This run uses the IHP SG13G2 PDK with a modified .lib file. The gates' delay, capacitance and power values were changed, so the results differ from those of the original IHP SG13G2. The other PDK files (.lef, .gds, wire RC) are unchanged.

==> src/rtl/seq_resp_pkg.sv <==
// Shared types and constants for the request/response sequencer.
package seq_resp_pkg;

   typedef enum logic {
      IDLE   = 1'b0,
      ACTIVE = 1'b1
   } state_t;

   localparam logic DLY2 = 1'b0;
   localparam logic DLY3 = 1'b1;

   localparam int MAX_DLY    = 3;
   localparam int CNT_W_DFLT = 8;

   // Schedule slot masks: slot 0 is the slot currently driving b.
   localparam logic [MAX_DLY-1:0] SLOT_DLY2 = 3'b010;
   localparam logic [MAX_DLY-1:0] SLOT_DLY3 = 3'b100;

endpackage

==> src/rtl/sat_counter.sv <==
// Up-counter that saturates at all-ones instead of wrapping.
module sat_counter #(
   parameter int W = 8
) (
   input  logic         clk,
   input  logic         rst_n,
   input  logic         inc,
   output logic [W-1:0] count
);

   always_ff @(posedge clk or negedge rst_n) begin
      if (!rst_n) begin
         count <= '0;
      end else if (inc && (count != '1)) begin
         count <= count + W'(1);
      end
   end

endmodule

==> src/rtl/seq_responder.sv <==
// Delayed request responder with a 3-slot schedule, merge detection and counters.
// Optional one-shot c suppression when SEQ_RESP_FAULT_INJ_EN is defined.
//
// state  | meaning
// IDLE   | schedule empty, nothing pending
// ACTIVE | at least one response pending or being issued
module seq_responder
   import seq_resp_pkg::*;
#(
   parameter int CNT_W = CNT_W_DFLT
) (
   input  logic             clk,
   input  logic             rst_n,
   input  logic             en,
   input  logic             a,
   input  logic             delay_sel,
   output logic             b,
   output logic             c,
   output logic             busy,
   output logic [CNT_W-1:0] resp_cnt,
   output logic [CNT_W-1:0] coll_cnt
`ifdef SEQ_RESP_FAULT_INJ_EN
   ,
   input  logic             fault_inj
`endif
);

   state_t               state_q, state_d;
   logic [MAX_DLY-1:0]   sched_q, sched_d, sched_sh, req_mask;
   logic                 accept, coll, fire, c_d, c_q;

   always_comb begin
      accept   = en & a;
      sched_sh = {1'b0, sched_q[MAX_DLY-1:1]};
      req_mask = '0;
      if (accept) begin
         req_mask = (delay_sel == DLY3) ? SLOT_DLY3 : SLOT_DLY2;
      end
      // A request landing on an already-occupied slot merges into that pulse.
      coll    = |(sched_sh & req_mask);
      sched_d = sched_sh | req_mask;
      fire    = sched_d[0];
   end

`ifdef SEQ_RESP_FAULT_INJ_EN
   logic armed_q, armed_d;

   always_comb begin
      c_d     = fire & ~armed_q;
      armed_d = armed_q | fault_inj;
      if (fire && armed_q) begin
         armed_d = 1'b0;
      end
   end

   always_ff @(posedge clk or negedge rst_n) begin
      if (!rst_n) begin
         armed_q <= 1'b0;
      end else begin
         armed_q <= armed_d;
      end
   end
`else
   always_comb begin
      c_d = fire;
   end
`endif

   always_comb begin
      state_d = state_q;
      case (state_q)
         IDLE: begin
            if (accept) begin
               state_d = ACTIVE;
            end
         end
         ACTIVE: begin
            if ((sched_d == '0) && !accept) begin
               state_d = IDLE;
            end
         end
         default: state_d = IDLE;
      endcase
   end

   always_ff @(posedge clk or negedge rst_n) begin
      if (!rst_n) begin
         state_q <= IDLE;
         sched_q <= '0;
         c_q     <= 1'b0;
      end else begin
         state_q <= state_d;
         sched_q <= sched_d;
         c_q     <= c_d;
      end
   end

   assign b    = sched_q[0];
   assign c    = c_q;
   assign busy = (state_q == ACTIVE);

   sat_counter #(.W(CNT_W)) u_resp_cnt (
      .clk   (clk),
      .rst_n (rst_n),
      .inc   (fire),
      .count (resp_cnt)
   );

   sat_counter #(.W(CNT_W)) u_coll_cnt (
      .clk   (clk),
      .rst_n (rst_n),
      .inc   (coll),
      .count (coll_cnt)
   );

endmodule
==> config.mk <==
export PLATFORM = ihp-sg13g2
export DESIGN_NAME = seq_responder
export DESIGN_NICKNAME = d
export VERILOG_FILES = /design/src/rtl/seq_resp_pkg.sv /design/src/rtl/sat_counter.sv /design/src/rtl/seq_responder.sv
export SDC_FILE = /design/constraint.sdc
export NUM_CORES = 1
export LEC_CHECK = 0
export BUFFER_PORTS_ARGS = -buffer_cell sg13g2_buf_2
export CORE_AREA = 24 24 87 90
export CTS_BUF_LIST = sg13g2_buf_4
export DETAILED_ROUTE_END_ITERATION = 10
export DIE_AREA = 0 0 111 114
export LIB_FILES = /design/modified/sg13g2_stdcell_typ_1p20V_25C.lib
export PLACE_DENSITY = 0.66
export SLEW_MARGIN = 20
export SYNTH_ARGS = -nofsm -noshare
export SYNTH_HDL_FRONTEND = slang
export SYNTH_HIERARCHICAL = 1
export SYNTH_SLANG_ARGS = --single-unit
==> constraint.sdc <==
create_clock -name clk -period 3.2 [get_ports clk]
set_clock_uncertainty 0.15 [all_clocks]
set_input_delay 0.16 -clock clk [delete_from_list [all_inputs] [get_ports clk]]
set_output_delay 0.16 -clock clk [all_outputs]
set_load 0.05 [all_outputs]
==> ihp-sg13g2_excerpts/config.mk <==
# From ihp-sg13g2/config.mk (excerpt)
# The design's config.mk overrides what is set with ?=.
export DONT_USE_CELLS += \
sg13g2_lgcp_1 \
sg13g2_sighold \
sg13g2_slgcp_1 \
sg13g2_dfrbp_2
export MIN_ROUTING_LAYER    ?= Metal2
export MAX_ROUTING_LAYER    ?= Metal5
==> ihp-sg13g2_excerpts/tech.lef <==
# From ihp-sg13g2/lef/sg13g2_tech.lef (excerpt)
LAYER Metal1
  TYPE ROUTING ;
  DIRECTION HORIZONTAL ;
  PITCH 0.42 ;
  WIDTH 0.16 ;
END Metal1
LAYER Metal2
  TYPE ROUTING ;
  DIRECTION VERTICAL ;
  PITCH 0.48 ;
  WIDTH 0.20 ;
END Metal2
LAYER Metal3
  TYPE ROUTING ;
  DIRECTION HORIZONTAL ;
  PITCH 0.42 ;
  WIDTH 0.20 ;
END Metal3
LAYER Metal4
  TYPE ROUTING ;
  DIRECTION VERTICAL ;
  PITCH 0.48 ;
  WIDTH 0.20 ;
END Metal4
LAYER Metal5
  TYPE ROUTING ;
  DIRECTION HORIZONTAL ;
  PITCH 0.42 ;
  WIDTH 0.20 ;
END Metal5
# From ihp-sg13g2/lef/sg13g2_stdcell.lef (excerpt)
SITE CoreSite
  CLASS CORE ;
  SIZE 0.48 BY 3.78 ;
END CoreSite
==> ihp-sg13g2_excerpts/setRC.tcl <==
# From ihp-sg13g2/setRC.tcl (excerpt)
# kohm/um and pF/um, for estimates until the routed wires are extracted.
set_layer_rc -layer Metal2 -resistance 2.53519E-03 -capacitance 1.69121E-04
set_layer_rc -layer Metal3 -resistance 1.54329E-03 -capacitance 1.82832E-04
set_layer_rc -layer Metal4 -resistance 6.31424E-04 -capacitance 1.66454E-04
set_layer_rc -layer Metal5 -resistance 6.84051E-04 -capacitance 8.57431E-05
set_wire_rc -signal -resistance 2.07259E-03 -capacitance 1.73072E-04
set_wire_rc -clock -resistance 2.48603E-03 -capacitance 1.44812E-04
==> ihp-sg13g2_excerpts/modified/cells.lib <==
/* Modified .lib (not the original IHP SG13G2 values) */
/* An excerpt, not the whole library; the values are the modified ones that the flow read. Cells:
   for some kinds of gate, the type with the most total area after synthesis. Some cells of the
   worst setup path after layout are included. Delay tables are given for some arcs of that path,
   cut to the rows and columns near its slews and loads. Where several tables fit an arc's edges,
   the slowest sets its delay; tables that set no delay on this path are left out. Further tables
   are examples, with their first few index points only. Other cells, attributes and tables are
   omitted. */
/* /design/modified/sg13g2_stdcell_typ_1p20V_25C.lib (modified) */
library (sg13g2_stdcell_typ_1p20V_25C) {
  delay_model : table_lookup;
  capacitive_load_unit (1,pf);
  leakage_power_unit : "1pW";
  time_unit : "1ns";
  voltage_unit : "1V";
  nom_voltage : 1.2;
  power_lut_template (POWER_7x7ds1) {
    variable_1 : input_transition_time;
    variable_2 : total_output_net_capacitance;
  }
  lu_table_template (TIMING_DELAY_7x7ds1) {
    variable_1 : input_net_transition;
    variable_2 : total_output_net_capacitance;
  }
  power_lut_template (passive_POWER_7x1ds1) {
    variable_1 : input_transition_time;
  }
  cell (sg13g2_a21oi_1) {
    area : 9.072;
    cell_leakage_power : 161.413;
    pin (Y) {
      direction : "output";
      function : "!((A1*A2)+B1)";
      timing () {
        related_pin : "A1";
        timing_sense : negative_unate;
        timing_type : combinational;
        cell_rise (TIMING_DELAY_7x7ds1) {
          index_1 ("0.0186, 0.0966");
          index_2 ("0.001, 0.0234, 0.039");
          values ( \
            "0.0492557, 0.187638, 0.282173", \
            "0.0762802, 0.22172, 0.3167" \
          );
        }
      }
    }
    pin (A1) {
      direction : "input";
      capacitance : 0.00268239;
    }
    pin (A2) {
      direction : "input";
      capacitance : 0.00271405;
    }
    pin (B1) {
      direction : "input";
      capacitance : 0.00256168;
    }
  }
  cell (sg13g2_and4_1) {
    area : 14.5152;
    cell_leakage_power : 217.23;
    pin (X) {
      direction : "output";
      function : "(A*B*C*D)";
      timing () {
        related_pin : "D";
        timing_sense : positive_unate;
        timing_type : combinational;
        cell_rise (TIMING_DELAY_7x7ds1) {
          index_1 ("0.0186, 0.0966");
          index_2 ("0.001, 0.0234");
          values ( \
            "0.17738, 0.282594", \
            "0.212876, 0.318577" \
          );
        }
      }
    }
    pin (A) {
      direction : "input";
      capacitance : 0.0020617;
    }
    pin (B) {
      direction : "input";
      capacitance : 0.00217134;
    }
    pin (C) {
      direction : "input";
      capacitance : 0.00216734;
    }
    pin (D) {
      direction : "input";
      capacitance : 0.00217426;
    }
  }
  cell (sg13g2_and4_2) {
    area : 16.3296;
    pin (X) {
      direction : "output";
      function : "(A*B*C*D)";
      timing () {
        related_pin : "D";
        timing_sense : positive_unate;
        timing_type : combinational;
        cell_rise (TIMING_DELAY_7x7ds1) {
          index_1 ("0.0186, 0.0966, 0.174");
          index_2 ("0.001, 0.0468");
          values ( \
            "0.213347, 0.339015", \
            "0.249682, 0.375823", \
            "0.277256, 0.404414" \
          );
        }
      }
    }
    pin (A) {
      direction : "input";
      capacitance : 0.00206509;
    }
    pin (B) {
      direction : "input";
      capacitance : 0.00216854;
    }
    pin (C) {
      direction : "input";
      capacitance : 0.00216664;
    }
    pin (D) {
      direction : "input";
      capacitance : 0.00217248;
    }
  }
  cell (sg13g2_buf_1) {
    area : 7.2576;
    cell_leakage_power : 88.2536;
    pin (X) {
      direction : "output";
      function : "A";
    }
    pin (A) {
      direction : "input";
      capacitance : 0.00196915;
    }
  }
  cell (sg13g2_buf_2) {
    area : 9.072;
    pin (X) {
      direction : "output";
      function : "A";
      timing () {
        related_pin : "A";
        timing_sense : positive_unate;
        timing_type : combinational;
        cell_fall (TIMING_DELAY_7x7ds1) {
          index_1 ("0.0186, 0.0966");
          index_2 ("0.001, 0.0468, 0.078");
          values ( \
            "0.0634896, 0.127471, 0.164014", \
            "0.101222, 0.166555, 0.203187" \
          );
        }
      }
    }
    pin (A) {
      direction : "input";
      capacitance : 0.00227876;
    }
  }
  cell (sg13g2_dfrbpq_1) {
    area : 48.9888;
    cell_leakage_power : 546.252;
    pin (Q) {
      direction : "output";
      function : "IQ";
      timing () {
        related_pin : "CLK";
        timing_sense : non_unate;
        timing_type : rising_edge;
        cell_rise (TIMING_DELAY_7x7ds1) {
          index_1 ("0.0186, 0.0966, 0.174");
          index_2 ("0.001, 0.0234");
          values ( \
            "0.106292, 0.150658", \
            "0.13184, 0.176597", \
            "0.149295, 0.19397" \
          );
        }
      }
    }
    pin (CLK) {
      direction : "input";
      capacitance : 0.00282507;
      internal_power () {
        rise_power (passive_POWER_7x1ds1) {
          index_1 ("0.0186, 0.0966, 0.174");
          values ( \
            "0.0169016, 0.0163106, 0.016351" \
          );
        }
      }
    }
    pin (D) {
      direction : "input";
      capacitance : 0.00144801;
    }
    pin (RESET_B) {
      direction : "input";
      capacitance : 0.00518839;
    }
    ff (IQ,IQN) {
      clear : "RESET_B'";
      clocked_on : "CLK";
      next_state : "D";
    }
  }
  cell (sg13g2_dlygate4sd3_1) {
    area : 16.3296;
    pin (X) {
      direction : "output";
      function : "A";
      timing () {
        related_pin : "A";
        timing_sense : positive_unate;
        timing_type : combinational;
        cell_fall (TIMING_DELAY_7x7ds1) {
          index_1 ("0.0186, 0.0966, 0.174");
          index_2 ("0.001, 0.0234");
          values ( \
            "0.373287, 0.454534", \
            "0.418158, 0.49938", \
            "0.455747, 0.537034" \
          );
        }
      }
    }
    pin (A) {
      direction : "input";
      capacitance : 0.00130652;
    }
  }
  cell (sg13g2_inv_1) {
    area : 5.4432;
    cell_leakage_power : 78.124;
    pin (Y) {
      direction : "output";
      function : "!(A)";
      timing () {
        related_pin : "A";
        timing_sense : negative_unate;
        timing_type : combinational;
        cell_rise (TIMING_DELAY_7x7ds1) {
          index_1 ("0.0186, 0.0966");
          index_2 ("0.001, 0.0234, 0.039");
          values ( \
            "0.0172743, 0.0713134, 0.107635", \
            "0.0334601, 0.106998, 0.144767" \
          );
        }
      }
    }
    pin (A) {
      direction : "input";
      capacitance : 0.00306817;
    }
  }
  cell (sg13g2_mux2_1) {
    area : 18.144;
    cell_leakage_power : 241.412;
    pin (X) {
      direction : "output";
      function : "(!S*A0)+(S*A1)";
      internal_power () {
        related_pin : "S";
        rise_power (POWER_7x7ds1) {
          index_1 ("0.0186, 0.0966, 0.174");
          index_2 ("0.001, 0.0234");
          values ( \
            "0.0107106, 0.0111597", \
            "0.0106028, 0.0110291", \
            "0.010566, 0.0109088" \
          );
        }
      }
    }
    pin (A0) {
      direction : "input";
      capacitance : 0.00250249;
    }
    pin (A1) {
      direction : "input";
      capacitance : 0.00259615;
    }
    pin (S) {
      direction : "input";
      capacitance : 0.00454528;
    }
  }
  cell (sg13g2_mux2_2) {
    area : 19.9584;
    pin (X) {
      direction : "output";
      function : "(!S*A0)+(S*A1)";
      timing () {
        related_pin : "S";
        timing_sense : negative_unate;
        timing_type : combinational;
        when : "(A0 * !A1)";
        cell_fall (TIMING_DELAY_7x7ds1) {
          index_1 ("0.0186, 0.0966");
          index_2 ("0.001, 0.0468, 0.078");
          values ( \
            "0.113572, 0.169373, 0.196379", \
            "0.137255, 0.193236, 0.220102" \
          );
        }
      }
    }
    pin (A0) {
      direction : "input";
      capacitance : 0.00249487;
    }
    pin (A1) {
      direction : "input";
      capacitance : 0.00258774;
    }
    pin (S) {
      direction : "input";
      capacitance : 0.00453796;
    }
  }
  cell (sg13g2_nand2_1) {
    area : 7.2576;
    cell_leakage_power : 88.5577;
    pin (Y) {
      direction : "output";
      function : "!(A*B)";
      timing () {
        related_pin : "A";
        timing_sense : negative_unate;
        timing_type : combinational;
        cell_rise (TIMING_DELAY_7x7ds1) {
          index_1 ("0.0186, 0.0966");
          index_2 ("0.001, 0.0234");
          values ( \
            "0.0286247, 0.109444", \
            "0.0550691, 0.163186" \
          );
        }
      }
      internal_power () {
        related_pin : "B";
        rise_power (POWER_7x7ds1) {
          index_1 ("0.0186, 0.0966, 0.174");
          index_2 ("0.001, 0.0234");
          values ( \
            "0.00303068, 0.0032599", \
            "0.00279366, 0.0030484", \
            "0.00297441, 0.00295259" \
          );
        }
      }
    }
    pin (A) {
      direction : "input";
      capacitance : 0.00285707;
    }
    pin (B) {
      direction : "input";
      capacitance : 0.00294834;
    }
  }
  cell (sg13g2_nor3_2) {
    area : 16.3296;
    cell_leakage_power : 196.853;
    pin (Y) {
      direction : "output";
      function : "!(A+B+C)";
      timing () {
        related_pin : "A";
        timing_sense : negative_unate;
        timing_type : combinational;
        cell_rise (TIMING_DELAY_7x7ds1) {
          index_1 ("0.0186, 0.0966");
          index_2 ("0.001, 0.0468");
          values ( \
            "0.0726132, 0.285494", \
            "0.098686, 0.313946" \
          );
        }
      }
    }
    pin (A) {
      direction : "input";
      capacitance : 0.00478054;
    }
    pin (B) {
      direction : "input";
      capacitance : 0.00477399;
    }
    pin (C) {
      direction : "input";
      capacitance : 0.00462464;
    }
  }
  cell (sg13g2_o21ai_1) {
    area : 9.072;
    cell_leakage_power : 140.57;
    pin (Y) {
      direction : "output";
      function : "!((A1+A2)*B1)";
      timing () {
        related_pin : "A1";
        timing_sense : negative_unate;
        timing_type : combinational;
        cell_rise (TIMING_DELAY_7x7ds1) {
          index_1 ("0.0186, 0.0966, 0.174");
          index_2 ("0.001, 0.0234");
          values ( \
            "0.0507995, 0.169957", \
            "0.0724647, 0.194584", \
            "0.0865518, 0.215661" \
          );
        }
      }
    }
    pin (A1) {
      direction : "input";
      capacitance : 0.00364127;
    }
    pin (A2) {
      direction : "input";
      capacitance : 0.00360785;
    }
    pin (B1) {
      direction : "input";
      capacitance : 0.0034664;
    }
  }
  cell (sg13g2_xnor2_1) {
    area : 14.5152;
    cell_leakage_power : 255.145;
    pin (Y) {
      direction : "output";
      function : "!(A^B)";
      timing () {
        related_pin : "A";
        timing_sense : non_unate;
        timing_type : combinational;
        cell_rise (TIMING_DELAY_7x7ds1) {
          index_1 ("0.0186, 0.0966");
          index_2 ("0.001, 0.0234, 0.039");
          values ( \
            "0.0543961, 0.186415, 0.276347", \
            "0.0819378, 0.218583, 0.308879" \
          );
        }
      }
    }
    pin (A) {
      direction : "input";
      capacitance : 0.00550935;
    }
    pin (B) {
      direction : "input";
      capacitance : 0.00498654;
    }
  }
}
(results with the modified .lib)
======== The excerpt's cells in the synthesized netlist ========
cells by type
  cell                          count  total area (um^2)
  dfrbpq_1                      20     979.8
  mux2_1                        4      72.6
  nand2_1                       9      65.3
  and4_1                        4      58.1
  xnor2_1                       4      58.1
  a21oi_1                       6      54.4
  o21ai_1                       6      54.4
  mux2_2                        2      39.9
  and4_2                        2      32.7
  nor3_2                        1      16.3
  buf_1                         1      7.3
  inv_1                         1      5.4
  types not in the excerpt (7)  18     172.4
  total                         78     1,616.6

======== Worst setup path after layout, arc by arc ========
Extracted parasitics: loads include the wires, and delays are computed at the effective capacitance, not at the whole load.
start of the path
  kind .................................... input port to flip-flop
  input arrival ........................... 0.1600 ns
arcs
  cell           timing arc  transitions   input wire delay (ns)  input transition (ns)  load (pF)  arc delay (ns)
  dlygate4sd3_1  A -> X      fall -> fall  0.0000                 0.0000                 0.0030     0.3699
  buf_2          A -> X      fall -> fall  0.0000                 0.0385                 0.0133     0.0903
  nor3_2         A -> Y      fall -> rise  0.0001                 0.0342                 0.0147     0.1417
  and4_2         D -> X      rise -> rise  0.0002                 0.1328                 0.0187     0.3114
  and4_1         D -> X      rise -> rise  0.0001                 0.0897                 0.0082     0.2439
  mux2_2         S -> X      rise -> fall  0.0001                 0.0726                 0.0023     0.1316
end of the path
  data arrival time ....................... 1.4493 ns
  data required time ...................... 3.1634 ns
  slack ................................... 1.7141 ns

(results with the modified .lib)
==> results_dict.tcl <==
set metrics [dict create \
    outcome "complete, no violations" \
    fin_tns_setup_ns 0 \
    rsz0062_at_grt "no" \
    synth_nets 83 \
    cp_max_fo 5 \
    critical_path.endpoint "u_coll_cnt/count[6]" \
    via_per_inst 5.907 \
    hold_path.class "in2async" \
    max-slew-margin-rel_pct 90.62 \
    portBuffers 23 \
    path_buf_inv 2 \
    drc 0 \
    die_y_um 114 \
    path_cells "dlygate4sd3_1 > buf_2 > nor3_2 > and4_2 > and4_1 > mux2_2" \
    postCtsSetupRepairBufs 0 \
    worst-r2r-setup-slack_ns 1.98 \
    fin_cells 108 \
    finalSetupViolCount 0 \
    drive_above_1_share_pct 31.48 \
    tritoncts "done" \
    cap_violations 0 \
    areaGrowthSynthToFinish_pct 18.86 \
    end_kind "flip-flop" \
    p_total_uw 1009 \
    drt_iter0_markers 41 \
    post-route-period-util_pct 46.44 \
    root_buffer "buf_4" \
    r2r_cells 5 \
    drt_wl_total_um 2835 \
    startpoint "delay_sel" \
    clock_latency_ns 0.19 \
    hold_viol 0 \
    cts_resized 0 \
    cts.clk_slew.worst_paths_ns 0.04 \
    clock.fmax_mhz 673.0 \
    crit_path_start_kind "primary input" \
    placed_cells 102 \
    worst_pin_slew_ns 0.2353 \
    final_common_cell "buf_2" \
    min_period_ns 1.486 \
    ys_types 19 \
    cts_hold_buf 1 \
    clock_sink_count 20 \
    antenna_left 0 \
    final_cell_mix "23 x buf_2, 20 x dfrbpq_1, 9 x nand2_1" \
    ys_seq_area_share_pct 60.61 \
    grt_pass1_wl_um 4392 \
    critPathTopFamily "simple AND/OR/NAND/NOR gates" \
    core_um2 3803 \
    avgSynthCellArea_um2 20.73 \
    cpPeakStageDelay_ns 0.37 \
    pin_count 24 \
    slew_viol_final 0 \
    final.fill_count 221 \
    ys_ff_latch 20 \
    numCtsBuffers 5 \
    start_util_pct 42.51 \
    antenna_found_initial 0 \
    path_depth 6 \
    fp.dieW_um 111 \
    grt_start_max_net_pins 9 \
    grtUsageTotal_pct 3.336 \
    final_nets 115 \
    powerDensity_nw_per_um2 525.2 \
    ys_warn_count 5 \
    peakVddDrop_uv 3303 \
    wl_per_cell_um 26.25 \
    timing.rr.end "u_coll_cnt/count[6]" \
    timing.rr.start "sched_q[2]" \
    overflow 0 \
    p_leak_uw 0.1102 \
    hpwl_um 2217 \
    n_tap_cell 0 \
    critical_path_arrival_ns 1.45 \
    netlist_area_um2 1617 \
    diodes 0 \
    drt_first_pass_iters 3 \
    drv_fanout 0 \
    critical_path_required_ns 3.16 \
    dr_total_vias 638 \
    critPathKind "in2reg" \
    cp_slowest_cell "dlygate4sd3_1" \
    syn_inst 78 \
    clockBufferDepth 2 \
    h-tree-depth 2 \
    finalWeightedCongestion 0.4995 \
    grt_pass1_vias 688 \
    die_area_um2 12650 \
    fp-row-count 16 \
]
## through the flow
step / cell area [um^2] / utilization (%) / hold slack (ns) / setup slack [ns]
CTS: 1921 / 50.52 / 0.0007827 / 1.722
global route: 1921 / 50.52 / 0.002282 / 1.675
detailed placement: 1833 / 48.19 / 0.01079 / 1.856
floorplan: 1617 / - / 0.0001644 / 1.999
global placement: 1833 / 48.19 / 0.008973 / 1.890
finish: 1921 / 50.52 / 0.007988 / 1.714
## flip-flops by register name (all words and copies together), names as in the netlist
register / cells
busy: 1
sched_q: 3
u_resp_cnt/count: 8
u_coll_cnt/count: 8
## cells by family after synthesis
kind of cell | count (synthesis) | synth area share (%)
compound gates | 14 | 8.305
mux | 6 | 6.958
flops | 20 | 60.61
xor+xnor | 4 | 3.591
simple gates | 32 | 19.75
buf+inv | 2 | 0.7856
## layout make-up
cell class	instances	area (um^2)	share of cell area (%)
repair buffers	26	239.5	12.46
multi-input cells	56	624.2	32.48
flip-flops and latches	20	979.8	50.99
clock buffers	5	72.58	3.777
inverters	1	5.443	0.2833
## synth_stat cells
cell type / count / area (um^2)
and3_1: 1 / 12.70
nand2_1: 9 / 65.32
nor2_1: 2 / 14.52
mux2_2: 2 / 39.92
nand2b_1: 4 / 36.29
dfrbpq_1: 20 / 979.8
mux2_1: 4 / 72.58
o21ai_1: 6 / 54.43
nand2_2: 1 / 10.89
a21o_1: 2 / 25.40
and2_1: 4 / 36.29
xnor2_1: 4 / 58.06
inv_1: 1 / 5.443
buf_1: 1 / 7.258
a21oi_1: 6 / 54.43
and4_2: 2 / 32.66
and4_1: 4 / 58.06
nand3_1: 4 / 36.29
nor3_2: 1 / 16.33
## power by group
group	internal, uW	total [uW]	switching, uW
clock	68.2	119	50.7
combinational	72.4	211	138
sequential	638	679	41.4
total	779	1010	230
## worst min-delay path by stage
stage / to / from / depth (start not counted) / slack (ns)
2_1_floorplan: sched_q[0] / sched_q[1] / 0 / 0.0002
3_3_place_gp: sched_q[0] / sched_q[1] / 0 / 0.009
3_5_place_dp: sched_q[0] / sched_q[1] / 0 / 0.01
4_1_cts: sched_q[2] / en / 2 / 0.0008
5_1_grt: sched_q[2] / en / 2 / 0.002
6_report: sched_q[1] / rst_n / 1 / 0.008
## routing by layer
metal	GRT usage [%]	wire length [um]	vias up
Metal1	-	-	353
Metal2	8.253	1520	283
Metal3	5.456	1311	2
Metal4	0	3	0
Metal5	0	0	-
Power figures use the tool's default switching activity.
